===== config.mk =====
export PLATFORM = asap7
export DESIGN_NAME = spi_bus_bridge
export DESIGN_NICKNAME = d
export VERILOG_FILES = /design/src/rtl/spi_bus_bridge_pkg.sv /design/src/rtl/spi_bus_bridge.sv
export SDC_FILE = /design/constraint.sdc
export NUM_CORES = 1
export LEC_CHECK = 0
export BUFFER_PORTS_ARGS = -buffer_cell BUFx2_ASAP7_75t_R
export CAP_MARGIN = 40
export CORE_ASPECT_RATIO = 1.25
export CORE_MARGIN = 1.2
export CORE_UTILIZATION = 58
export CORNER = TC
export CTS_BUF_LIST = BUFx2_ASAP7_75t_R BUFx4_ASAP7_75t_R BUFx8_ASAP7_75t_R
export CTS_CLUSTER_DIAMETER = 40
export CTS_CLUSTER_SIZE = 14
export DETAILED_ROUTE_END_ITERATION = 16
export GPL_TIMING_DRIVEN = 0
export PLACE_DENSITY = 0.88
export SLEW_MARGIN = 20
export SYNTH_ARGS = -nofsm -noshare
export SYNTH_HDL_FRONTEND = slang
export SYNTH_SLANG_ARGS = --single-unit
export TNS_END_PERCENT = 50

===== constraint.sdc =====
# times in ps, capacitances in fF
create_clock -name clk -period 385 [get_ports clk]
set_clock_uncertainty 10 [all_clocks]
set_input_delay 96.25 -clock clk [delete_from_list [all_inputs] [get_ports clk]]
set_output_delay 96.25 -clock clk [all_outputs]
set_load 5 [all_outputs]

===== src/rtl/spi_bus_bridge_pkg.sv =====
// Shared definitions for the SPI-to-Xosera-bus bridge:
// command bit positions, idle transmit byte and bridge state encoding.
package spi_bus_bridge_pkg;

  localparam int unsigned SPI_CMD_CS = 7;
  localparam int unsigned SPI_CMD_WR = 6;
  localparam int unsigned SPI_CMD_RS = 5;
  localparam int unsigned SPI_CMD_BS = 4;

  localparam logic [7:0] SPI_IDLE_BYTE = 8'hCB;

  typedef enum logic [1:0] {
    ST_CMD = 2'd0,
    ST_PAY = 2'd1,
    ST_BUS = 2'd2
  } spi_bridge_st_t;

  // A read packet prefetches on its command byte.
  function automatic logic cmd_is_read(input logic [7:0] c);
    return c[SPI_CMD_CS] & ~c[SPI_CMD_WR];
  endfunction

endpackage


===== src/rtl/spi_bus_bridge.sv =====
// SPI byte stream to Xosera register bus bridge.
// Ports: clk, reset_i (sync, active high); select_i/rx_strobe_i/
// rx_byte_i/tx_byte_o to spi_target; bus_*_o/bus_data_i to
// xosera_main; soft_reset_o pulse; overrun_o sticky error.
module spi_bus_bridge
  import spi_bus_bridge_pkg::*;
#(
  parameter int unsigned CS_CYCLES    = 2,
  parameter int unsigned RESET_CYCLES = 1,
  parameter bit          BURST_EN     = 1'b1,
  parameter logic [7:0]  IDLE_BYTE    = SPI_IDLE_BYTE
) (
  input  logic       clk,
  input  logic       reset_i,
  input  logic       select_i,
  input  logic       rx_strobe_i,
  input  logic [7:0] rx_byte_i,
  output logic [7:0] tx_byte_o,
  output logic       bus_cs_n_o,
  output logic       bus_rd_nwr_o,
  output logic       bus_bytesel_o,
  output logic [3:0] bus_reg_num_o,
  output logic [7:0] bus_data_o,
  input  logic [7:0] bus_data_i,
  output logic       soft_reset_o,
  output logic       overrun_o
);

  localparam int unsigned CW =
    (CS_CYCLES > 1) ? $clog2(CS_CYCLES) : 1;
  localparam int unsigned RW = $clog2(RESET_CYCLES + 1);
  localparam logic [CW-1:0] CS_LOAD = CW'(CS_CYCLES - 1);
  localparam logic [RW-1:0] RS_LOAD = RW'(RESET_CYCLES);

  spi_bridge_st_t state_q, state_d;
  logic          cs_en_q, cs_en_d;
  logic          wr_q, wr_d;
  logic [3:0]    reg_q, reg_d;
  logic          bsel_q, bsel_d;
  logic [7:0]    data_q, data_d;
  logic [7:0]    rd_q, rd_d;
  logic          cs_n_q, cs_n_d;
  logic [CW-1:0] cnt_q, cnt_d;
  logic [RW-1:0] srst_q, srst_d;
  logic          ovr_q, ovr_d;

  logic rd_pkt;
  assign rd_pkt = cs_en_q & ~wr_q;

  always_ff @(posedge clk) begin
    if (reset_i) begin
      state_q <= ST_CMD;
      cs_en_q <= 1'b0;
      wr_q    <= 1'b0;
      reg_q   <= '0;
      bsel_q  <= 1'b0;
      data_q  <= '0;
      rd_q    <= '0;
      cs_n_q  <= 1'b1;
      cnt_q   <= '0;
      srst_q  <= '0;
      ovr_q   <= 1'b0;
    end else begin
      state_q <= state_d;
      cs_en_q <= cs_en_d;
      wr_q    <= wr_d;
      reg_q   <= reg_d;
      bsel_q  <= bsel_d;
      data_q  <= data_d;
      rd_q    <= rd_d;
      cs_n_q  <= cs_n_d;
      cnt_q   <= cnt_d;
      srst_q  <= srst_d;
      ovr_q   <= ovr_d;
    end
  end

  always_comb begin
    state_d = state_q;
    cs_en_d = cs_en_q;
    wr_d    = wr_q;
    reg_d   = reg_q;
    bsel_d  = bsel_q;
    data_d  = data_q;
    rd_d    = rd_q;
    cs_n_d  = cs_n_q;
    cnt_d   = cnt_q;
    srst_d  = srst_q;
    ovr_d   = ovr_q;

    if (srst_q != '0) srst_d = srst_q - 1'b1;

    // Bytes landing inside a bus window are dropped.
    if (rx_strobe_i && state_q == ST_BUS) ovr_d = 1'b1;

    unique case (state_q)
      ST_CMD: begin
        if (select_i && rx_strobe_i) begin
          cs_en_d = rx_byte_i[SPI_CMD_CS];
          wr_d    = rx_byte_i[SPI_CMD_WR];
          reg_d   = rx_byte_i[3:0];
          bsel_d  = rx_byte_i[SPI_CMD_BS];
          if (rx_byte_i[SPI_CMD_RS]) srst_d = RS_LOAD;
          if (cmd_is_read(rx_byte_i)) state_d = ST_BUS;
          else                        state_d = ST_PAY;
        end
      end
      ST_PAY: begin
        if (!select_i) begin
          state_d = ST_CMD;
        end else if (rx_strobe_i) begin
          if (!cs_en_q) begin
            state_d = BURST_EN ? ST_PAY : ST_CMD;
          end else if (!wr_q) begin
            if (BURST_EN) begin
              bsel_d  = ~bsel_q;
              state_d = ST_BUS;
            end else begin
              state_d = ST_CMD;
            end
          end else begin
            data_d  = rx_byte_i;
            state_d = ST_BUS;
          end
        end
      end
      ST_BUS: begin
        // First BUS clock is bus setup with CS still high.
        if (cs_n_q) begin
          cs_n_d = 1'b0;
          cnt_d  = CS_LOAD;
        end else if (cnt_q != '0) begin
          cnt_d = cnt_q - 1'b1;
        end else begin
          cs_n_d = 1'b1;
          if (!wr_q)         rd_d   = bus_data_i;
          else if (BURST_EN) bsel_d = ~bsel_q;
          if (!select_i)              state_d = ST_CMD;
          else if (!wr_q || BURST_EN) state_d = ST_PAY;
          else                        state_d = ST_CMD;
        end
      end
      default: state_d = ST_CMD;
    endcase
  end

  assign tx_byte_o     = (state_q != ST_CMD && rd_pkt) ? rd_q : IDLE_BYTE;
  assign bus_cs_n_o    = cs_n_q;
  assign bus_rd_nwr_o  = ~wr_q;
  assign bus_bytesel_o = bsel_q;
  assign bus_reg_num_o = reg_q;
  assign bus_data_o    = data_q;
  assign soft_reset_o  = (srst_q != '0);
  assign overrun_o     = ovr_q;

endmodule


Word-level counts from Yosys, hierarchy flattened
Cells that the tools add are included.

cells by class
  add/subtract/negate cells = 2
  equality and inequality tests = 11
  muxes and demuxes = 27
  bitwise logic cells = 7
  reductions and logical operators = 11

operators with widths
  operator                                        number
  two-way mux 1 bit                               17
  != test 2 bit (second input constant)           8
  two-way mux 2 bit                               7
  AND reduction 9 bit                             1
  two-way mux 8 bit                               1
  AND reduction 4 bit                             2
  one-hot mux 2 bit (3 select lines)              1
  NOT 1 bit                                       5
  AND reduction 5 bit                             1
  logical AND 1 bit                               3
  != test 3 bit (second input constant)           1
  one-hot mux 1 bit (3 select lines)              1
  nonzero test 3 bit                              1
  bitwise AND 1 bit                               2
  == test 2 x 1 -> 1 bit (second input constant)  1
  == test 2 bit (second input constant)           1
  zero test 2 bit                                 1
  AND reduction 2 bit                             1
  nonzero test 2 bit                              1
  subtractor 1 bit (second input constant)        2

word-level totals
  bits in registers = 29
  bits of input ports = 20
  output and inout bits = 25

Depth between registers and ports, before layout
Gate-level depths: netlist of the first run.

  word-level depth = 6
  mapped depth = 7
  depth with buffers taken out = 4

Least setup slack after synthesis of the first run
OpenSTA, ideal clock, no wires.

  path kind = register -> output
  from = register state_q[0]
  to = output port tx_byte_o[2]
  data arrival time = 212.9 ps
  slack = 65.9 ps
  stages on the path, launching flop included = 7
  path buffers = 2
  cells stage by stage = DFFHQNx1 BUFx3 NAND2x1 BUFx2 INVx1 OR3x1 NOR2x1

between the ends
  longest elaborated chain between the ends = 3

RTL lines
  what                    line                   source
  from (decl)             spi_bus_bridge.sv:35   spi_bridge_st_t state_q, state_d;
  from (signal assigned)  spi_bus_bridge.sv:64   state_q <= state_d;
  nonzero test 2 bit      spi_bus_bridge.sv:147  assign tx_byte_o = (state_q != ST_CMD && rd_pkt) ? rd_q : IDLE_BYTE;
  logical AND 1 bit       spi_bus_bridge.sv:147
  two-way mux 8 bit       spi_bus_bridge.sv:147
  to (decl)               spi_bus_bridge.sv:18   output logic [7:0] tx_byte_o,

Every way passes these cells.

Worst setup path in the final report of the first run
  from = register state_q[0]
  to = output port tx_byte_o[4]

The elaborated chain is that of the path after synthesis.

==> impl_metrics.csv, run 1 <==
group,metric,value,unit
outcome,status,"finished clean",
logic_synthesis,synth_top_cell_area_share,41.2,%
clock_tree,clkSinkCount,29,
timing,finalMaxSlewViolations,0,
worst_hold_path,min-delay-start,"reset_i",
pwr,p_leak,0.0258,µW
clock_tree,cts_tree,"done",
logic_synthesis,avgSynthCellArea,0.128,µm²
logic_synthesis,yosys_most_used_dff,"DFFHQNx1",
logic_synthesis,yosys-top-cells-area,"DFFHQNx1, OA211x2, NAND2x1",
cells_and_area,drive_above_1_share,47.2,%
logic_synthesis,async_reset_ff_share,0,%
floorplan,fp.dieArea,69.9,µm²
global_route,grt_pass1_vias,1551,
cells_and_area,multi_input_area,9.80,µm²
job,drv_cap,0,
floorplan,start_util,60.5,%
clock_tree,cts-root-buf,"BUFx2",
clock_tree,cts_buffers,5,
logic_synthesis,synthTopCellsByCount,"DFFHQNx1, INVx1, NAND2x1",
timing,rsz0062_at_grt,"no",
worst_setup_path,critical_path_class,"reg2out",
global_route,grt_max_degree,11,
timing,setup_violations,0,
timing,min_period,370,ps
worst_setup_path,cp_data_required_time,279,ps
floorplan,ioPinCount,45,
clock_tree,cts_hold_buffers,0,
timing,min_period_over_period,96.1,%
logic_synthesis,ys_warn_count,1,
placement,dp_hpwl,324,µm
logic_synthesis,syn_nets,180,
timing,hold_viol,0,
worst_hold_path,hold_path.class,"in2reg",
drt,first_pass_iters,2,
worst_setup_path,crit_path_end_kind,"output pin",
clock_tree,htreeDepth,2,
worst_setup_path,cp-start-kind,"flip-flop",
floorplan,die_w,7.72,µm
drt,vias,1577,
placement,place_area,25.1,µm²
worst_setup_path,crit_arrival,264,ps
clock_tree,clockBufferDepth,2,
cells_and_area,regArea,8.46,µm²
placement,port_buffers,44,
drt,routedWlPerCell,1.60,µm
floorplan,core_area,33.9,µm²
cells_and_area,nFillCells,162,
worst_setup_path,cp_max_fo,10,
drt,via_per_inst,6.02,
cells_and_area,area_growth,27.8,%
drt,drtIter0Drc,29,
placement,placedCellCount,252,
placement,place.gp.congestion,0.477,
logic_synthesis,ys_seq_elements,29,
logic_synthesis,synthesis.area,20.5,µm²
logic_synthesis,synthDistinctLibCells,25,
logic_synthesis,yosysTopAreaCell,"DFFHQNx1",
pwr,pwr_density_cell,7810,nW/µm²
worst_setup_path,r2r_slack,108,ps
drt,drt_drc_violations_left,0,
cells_and_area,fin_cells,262,
pwr,ir_worst_vdd,3.05,mV
timing,slew_headroom,82.1,%
timing,fin_tns_setup,0,ps
clock_tree,clk_latency,50,ps
cells_and_area,design_area,26.2,µm²
timing,tightest_slew,57.2,ps
logic_synthesis,netlist_instances,160,
floorplan,rows,24,
global_route,globalRouteTotalUtil,7.76,%
global_route,grt_pass1_wl,677,µm
floorplan,die_y,9.05,µm
cells_and_area,final_nets,233,
worst_hold_path,min_to,"state_q[0]$_SDFFE_PP0P_",
clock_tree,cts.clk_slew.worst_paths,28,ps
worst_setup_path,regToRegStartpoint,"state_q[1]$_SDFFE_PP0P_",
timing,fmaxAchievable,2700,MHz
logic_synthesis,yosysSeqAreaShare,41.2,%
worst_hold_path,whs_path_depth,2,
worst_setup_path,reg2regPathDepth,8,
drt,wirelength,418,µm
worst_setup_path,reg2reg_to,"bus_data_o[7]$_SDFFE_PP0P_",
pwr,total_power,205,µW
cells_and_area,antenna_cells,0,
drt,ant_nets,0,
timing,hold_ws,47.1,ps
global_route,gr-total-overflow,0,
logic_synthesis,synth_most_common_cell,"DFFHQNx1",
worst max path at each step:
stage	start	cells after the start	endpoint	slack, ps
finish	state_q[0]$_SDFFE_PP0P_	7	tx_byte_o[4]	15
global placement	state_q[0]$_SDFFE_PP0P_	7	tx_byte_o[2]	46
CTS	state_q[0]$_SDFFE_PP0P_	7	tx_byte_o[4]	2
global route	state_q[0]$_SDFFE_PP0P_	7	tx_byte_o[2]	2
floorplan	state_q[0]$_SDFFE_PP0P_	6	tx_byte_o[2]	66
detailed placement	state_q[0]$_SDFFE_PP0P_	7	tx_byte_o[4]	43
flip-flops by register name, summed over array words and instances (netlist names):
| register | flops |
|---|---|
| bus_bytesel_o | 1 |
| bus_cs_n_o | 1 |
| bus_data_o | 8 |
| bus_reg_num_o | 4 |
| cnt_q | 1 |
| cs_en_q | 1 |
| overrun_o | 1 |
| rd_q | 8 |
| soft_reset_o | 1 |
| state_q | 2 |
| wr_q | 1 |
per-stage QoR:
step | util [%] | setup WS, ps
3_3_place_gp | 74.1 | 45.9
5_1_grt | 77.3 | 2.28
2_1_floorplan | - | 65.9
6_report | 77.3 | 15.1
3_5_place_dp | 74.1 | 43.1
4_1_cts | 76.6 | 1.76
routing by layer:
| layer | up-vias | wire (µm) | GRT usage [%] |
|---|---|---|---|
| M7 | - | 0 | 0 |
| M6 | 0 | 0 | 0 |
| M5 | 0 | 20 | 3.21 |
| M4 | 27 | 51 | 4.23 |
| M3 | 106 | 211 | 16.1 |
| M2 | 802 | 136 | 14.2 |
| M1 | 642 | - | - |
where the power goes:
| group | internal (µW) | total (µW) | switching [µW] |
|---|---|---|---|
| logic | 23.0 | 50.0 | 26.9 |
| registers | 95.8 | 99.4 | 3.62 |
| clock network | 25.3 | 55.7 | 30.4 |
repair_timing:
item / 4_1_cts / 5_1_grt
pin swaps: 0 / 1
endpoints found under the hold margin: 0 / 0
setup buffers: 0 / 2
setup endpoints to repair: 8 / 8
gates resized for setup: 7 / 1
worst max-delay path: stages (launching register included):
cell,delay [ps]
DFFHQNx1,64
BUFx6f,26
NAND2x2,12
BUFx6f,22
INVx1,10
OR3x1,38
NOR2x1,14
BUFx3,25
placed cells by master (no fill, tap or decap), types with 2 or more instances in the layout:
cell type	netlist	layout
OR4x1	3	3
NOR2x1	6	6
AO32x1	2	2
AO21x1	4	4
AOI21x1	2	2
BUFx3	3	7
OA211x2	24	24
OA21x2	2	2
OA31x2	2	2
AND3x1	5	4
OR3x1	10	10
INVx1	26	26
DFFHQNx1	29	29
NAND2x1	25	24
AND2x2	3	3
BUFx6f	2	4
BUFx2	4	50
layout make-up:
cell class                 count  share of cell area [%]
multi-input combinational     94                    37.3
sequential                    29                    32.2
timing repair buffer          46                    13.1
tap                           48                    5.33
buffer                        10                    4.72
inverter                      27                    4.72
clock buffer                   7                    2.33
clock inverter                 1                   0.278
kinds of logic (layout without fill, tap and decap cells):
logic type,after synthesis,count (layout),synth area share [%]
simple gates,57,57,25.5
compound gates,37,37,21.9
buf+inv,37,91,11.4
flops,29,29,41.2
Note: power is estimated with default switching activity, not from simulation.
==> run 2, diff against run 1 <==
Settings changed: BUFFER_PORTS_ARGS -buffer_cell BUFx2_ASAP7_75t_R to -buffer_cell BUFx4_ASAP7_75t_R.
==> impl_metrics.csv, run 2 (same netlist as run 1, synthesis figures left out) <==
group,metric,value,unit
timing,slew_headroom,82.5,%
worst_setup_path,crit_top_cell,"BUFx6f",
drt,routedWlPerCell,1.68,µm
worst_setup_path,reg2regPathDepth,8,
clock_tree,cts_buffers,5,
worst_setup_path,crit_path_end_kind,"output pin",
drt,via_per_inst,6.24,
drt,drt_drc_violations_left,0,
clock_tree,cts.clk_slew.worst_paths,27,ps
timing,fin_ws,9.45,ps
worst_setup_path,r2r_slack,118,ps
cells_and_area,final_cell_mix,"BUFx4, DFFHQNx1, INVx1",
clock_tree,cts_tree,"done",
worst_hold_path,min-delay-start,"reset_i",
worst_setup_path,critical_path_class,"reg2out",
floorplan,start_util,60.5,%
job,drv_cap,0,
cells_and_area,area_growth,35.2,%
worst_hold_path,hold_path.class,"in2reg",
global_route,grt_max_degree,11,
placement,dp_slack,41.9,ps
drt,vias,1653,
floorplan,die_w,7.72,µm
floorplan,ioPinCount,45,
worst_setup_path,reg2reg_to,"bus_data_o[4]$_SDFFE_PP0P_",
timing,setup_violations,0,
placement,port_buffers,44,
worst_setup_path,path_buf_inv,3,
clock_tree,cts_hold_buffers,0,
global_route,globalRouteTotalUtil,7.95,%
worst_hold_path,min_to,"state_q[0]$_SDFFE_PP0P_",
worst_setup_path,cp_max_fo,10,
worst_setup_path,cp.depth,6,
cells_and_area,layout_commonest_cell,"BUFx4",
global_route,grt_pass1_vias,1585,
drt,drtIter0Drc,30,
drt,m4RoutedLength,47,µm
drt,ant_nets,0,
worst_setup_path,crit_chain,"BUFx6f, NAND2x2, BUFx6f, AND3x1, NAND2x1, BUFx4",
timing,tightest_slew,56.0,ps
clock_tree,cts-root-buf,"BUFx2",
floorplan,rows,24,
placement,dp_hpwl,339,µm
drt,wirelength,444,µm
clock_tree,clockBufferDepth,2,
timing,min_period_over_period,97.5,%
pwr,p_leak,0.0294,µW
clock_tree,clk_latency,49,ps
global_route,gr-total-overflow,0,
timing,min_period,376,ps
worst_setup_path,critPathSlowestCell,"DFFHQNx1",
placement,place.gp.congestion,0.472,
drt,first_pass_iters,2,
drt,drt-m2-wl,148,µm
worst_setup_path,cp_data_required_time,279,ps
worst_setup_path,critical-path-top-delay-family,"buffers and inverters",
clock_tree,htreeDepth,2,
pwr,pwr_density_cell,7520,nW/µm²
cells_and_area,drive_above_1_share,47.5,%
timing,fmaxAchievable,2660,MHz
drt,m3_length,227,µm
worst_setup_path,regToRegStartpoint,"state_q[1]$_SDFFE_PP0P_",
cells_and_area,nFillCells,176,
timing,finalMaxSlewViolations,0,
cells_and_area,antenna_cells,0,
floorplan,die_y,9.05,µm
floorplan,core_area,33.9,µm²
outcome,status,"finished clean",
pwr,ir_worst_vdd,3.64,mV
worst_setup_path,cp-start-kind,"flip-flop",
timing,hold_viol,0,
cells_and_area,final_nets,237,
clock_tree,clkSinkCount,29,
timing,hold_ws,51.9,ps
worst_hold_path,whs_path_depth,2,
global_route,grt_pass1_wl,691,µm
floorplan,fp.dieArea,69.9,µm²
worst_setup_path,crit_arrival,269,ps
worst_setup_path,max_stage_delay,61,ps
-- run 2: timing repair --
| item | in CTS | in global routing |
|---|---|---|
| gates resized for setup | 3 | 1 |
| pin swaps | 0 | 1 |
| setup buffers | 1 | 5 |
| endpoints found under the setup margin | 8 | 8 |
-- run 2: metrics by stage --
step / setup TNS [ps] / util (%) / instances / instance area, µm² / total power [µW]
floorplan: 0 / - / 160 / 20.5 / 138
global placement: 0 / 77.8 / 252 / 26.4 / 153
detailed placement: 0 / 77.8 / 252 / 26.4 / 154
CTS: 0 / 80.3 / 260 / 27.3 / 205
global route: -2.25 / 81.7 / 265 / 27.7 / 214
finish: 0 / 81.7 / 265 / 27.7 / 209
-- run 2: worst max-delay path by stage --
stage | from | end | slack [ps]
4_1_cts | state_q[0]$_SDFFE_PP0P_ | tx_byte_o[2] | 2
3_3_place_gp | state_q[0]$_SDFFE_PP0P_ | tx_byte_o[2] | 44
2_1_floorplan | state_q[0]$_SDFFE_PP0P_ | tx_byte_o[2] | 66
3_5_place_dp | state_q[0]$_SDFFE_PP0P_ | tx_byte_o[5] | 42
6_report | state_q[0]$_SDFFE_PP0P_ | tx_byte_o[3] | 9
5_1_grt | state_q[0]$_SDFFE_PP0P_ | tx_byte_o[2] | -1
-- run 2: area by class of cell --
type | count | area (µm²) | share of cell area (%)
tap | 48 | 1.40 | 5.04
buffer | 10 | 1.24 | 4.47
sequential | 29 | 8.46 | 30.5
inverter | 27 | 1.24 | 4.47
clock buffer | 7 | 0.612 | 2.21
multi-input combinational | 94 | 9.78 | 35.3
timing repair buffer | 50 | 5.02 | 18.1
-- run 2: power by group --
group	switching, µW	internal [µW]	total, µW
clock network	28.8	24.4	53.1
registers	3.52	95.8	99.3
logic	27.6	28.5	56.2
-- run 2: routing by layer --
metal / vias up / global-route usage [%] / share of wire, %
M2: 864 / 14.1 / 33
M1: 649 / - / -
M4: 28 / 4.35 / 11
M3: 112 / 16.9 / 51
M7: - / 0 / 0
M6: 0 / 0 / 0
M5: 0 / 3.21 / 4.5
==> run 3, diff against run 2 <==
Settings changed: CTS_BUF_LIST BUFx2_ASAP7_75t_R BUFx4_ASAP7_75t_R BUFx8_ASAP7_75t_R to BUFx8_ASAP7_75t_R.
==> impl_metrics.csv, run 3 (same netlist as run 1, synthesis figures left out) <==
group,metric,value,unit
drt,drt_drc_violations_left,0,
timing,finalMaxSlewViolations,0,
pwr,ir_worst_vdd,4.78,mV
drt,via_per_inst,6.05,
timing,hold_viol,0,
cells_and_area,area_growth,36.4,%
floorplan,ioPinCount,45,
pwr,p_int,178,µW
timing,tightest_slew,57.0,ps
worst_hold_path,whs_path_depth,2,
placement,port_buffers,44,
timing,setup_violations,0,
clock_tree,htreeDepth,2,
floorplan,core_area,33.9,µm²
worst_setup_path,crit_arrival,272,ps
clock_tree,clkSinkCount,29,
drt,ant_nets,0,
job,drv_cap,0,
cells_and_area,layout_commonest_cell,"BUFx4",
pwr,p_leak,0.0298,µW
floorplan,die_y,9.05,µm
pwr,pwr_density_cell,8540,nW/µm²
placement,place_area,26.4,µm²
clock_tree,clockBufferDepth,2,
placement,place.gp.congestion,0.472,
drt,m4RoutedLength,48,µm
drt,first_pass_iters,2,
cells_and_area,drive_above_1_share,46.0,%
floorplan,rows,24,
floorplan,fp.dieArea,69.9,µm²
worst_setup_path,critical_path_class,"reg2out",
global_route,grt_pass1_wl,711,µm
drt,routedWlPerCell,1.70,µm
clock_tree,cts_tree,"done",
drt,drt-m2-wl,145,µm
cells_and_area,final_util,82.5,%
timing,fmaxAchievable,2640,MHz
placement,dp_slack,41.9,ps
worst_hold_path,hold_path.class,"in2reg",
global_route,grt_max_degree,11,
cells_and_area,final_cell_mix,"BUFx4, DFFHQNx1, INVx1",
pwr,combPwrFrac,22.8,%
timing,hold_ws,59.5,ps
worst_setup_path,cp_data_required_time,279,ps
pwr,switching_share,25.6,%
worst_setup_path,cp-start-kind,"flip-flop",
clock_tree,clk_latency,46,ps
timing,min_period,378,ps
clock_tree,cts.clk_slew.worst_paths,13,ps
global_route,gr-total-overflow,0,
placement,dp_hpwl,339,µm
timing,min_period_over_period,98.2,%
worst_setup_path,reg2regPathDepth,6,
worst_setup_path,cp_max_fo,10,
floorplan,die_w,7.72,µm
drt,top_layer_used,"M5",
pwr,p_clk_share,35.0,%
drt,wirelength,446,µm
drt,m3_length,233,µm
clock_tree,cts_buffers,5,
cells_and_area,nFillCells,175,
clock_tree,cts-root-buf,"BUFx8",
timing,fin_ws,6.79,ps
pwr,p_seq_share,42.2,%
global_route,globalRouteTotalUtil,8.17,%
pwr,p_sw,61.1,µW
cells_and_area,final_nets,235,
drt,drtIter0Drc,45,
cells_and_area,antenna_cells,0,
cells_and_area,design_area,28.0,µm²
floorplan,start_util,60.5,%
outcome,status,"finished clean",
drt,vias,1592,
global_route,grt_pass1_vias,1583,
worst_setup_path,crit_path_end_kind,"output pin",
timing,slew_headroom,82.2,%
[run 3: final cells by class]
class                           count  area, µm²  area share, %
Sequential cell                    29       8.46           30.2
Buffer                             10       1.24           4.43
Timing Repair Buffer               48       4.84           17.3
Clock buffer                        6       1.05           3.75
Multi-Input combinational cell     94       9.72           34.7
Inverter                           27       1.24           4.43
Clock inverter                      1     0.0437          0.156
Tap cell                           48       1.40           5.00
[run 3: worst max-delay path: stages, from the launching register on]
cell and delay [ps]:
DFFHQNx1 61, BUFx6f 25, NAND2x1 18, BUFx6f 26, AND3x1 46, NAND2x1 14
BUFx4 33
[run 3: repair_timing]
action	4_1_cts	5_1_grt
resized for setup	2	1
setup buffers	0	4
hold buffers	0	0
setup endpoints to repair	8	8
pin swaps	0	1
[run 3: metrics by stage]
| stage | setup TNS [ps] | instances | total power [µW] |
|---|---|---|---|
| after floorplan | 0 | 160 | 138 |
| after global placement | 0 | 252 | 153 |
| after detailed placement | 0 | 252 | 154 |
| after CTS | 0 | 259 | 236 |
| after global routing | -4.97 | 263 | 244 |
| final | 0 | 263 | 239 |
[run 3: final timing paths]
path / slack, ps / endpoint / startpoint
max: 7 / tx_byte_o[3] / state_q[0]$_SDFFE_PP0P_
max reg2reg: 134 / rd_q[7]$_SDFFE_PP0P_ / wr_q$_SDFFE_PP0P_
min reg2reg: 66 / bus_reg_num_o[1]$_SDFFE_PP0P_ / bus_reg_num_o[1]$_SDFFE_PP0P_
min: 59 / state_q[0]$_SDFFE_PP0P_ / reset_i
[run 3: power by group through the flow]
stage                     clock [µW]  combinational, µW  sequential [µW]
after CTS                       83.6               51.5              101
after detailed placement           0               50.6              103
after global placement             0               49.9              103
after global routing            86.8               56.7              101
after floorplan                    0               35.2              103
final                           83.6               54.6              101
[run 3: metal layers]
| metal | GRT usage [%] | up-vias |
|---|---|---|
| M7 | 0 | - |
| M6 | 0 | 0 |
| M5 | 3.02 | 0 |
| M4 | 4.11 | 27 |
| M3 | 17.6 | 99 |
| M2 | 14.9 | 821 |
| M1 | - | 645 |
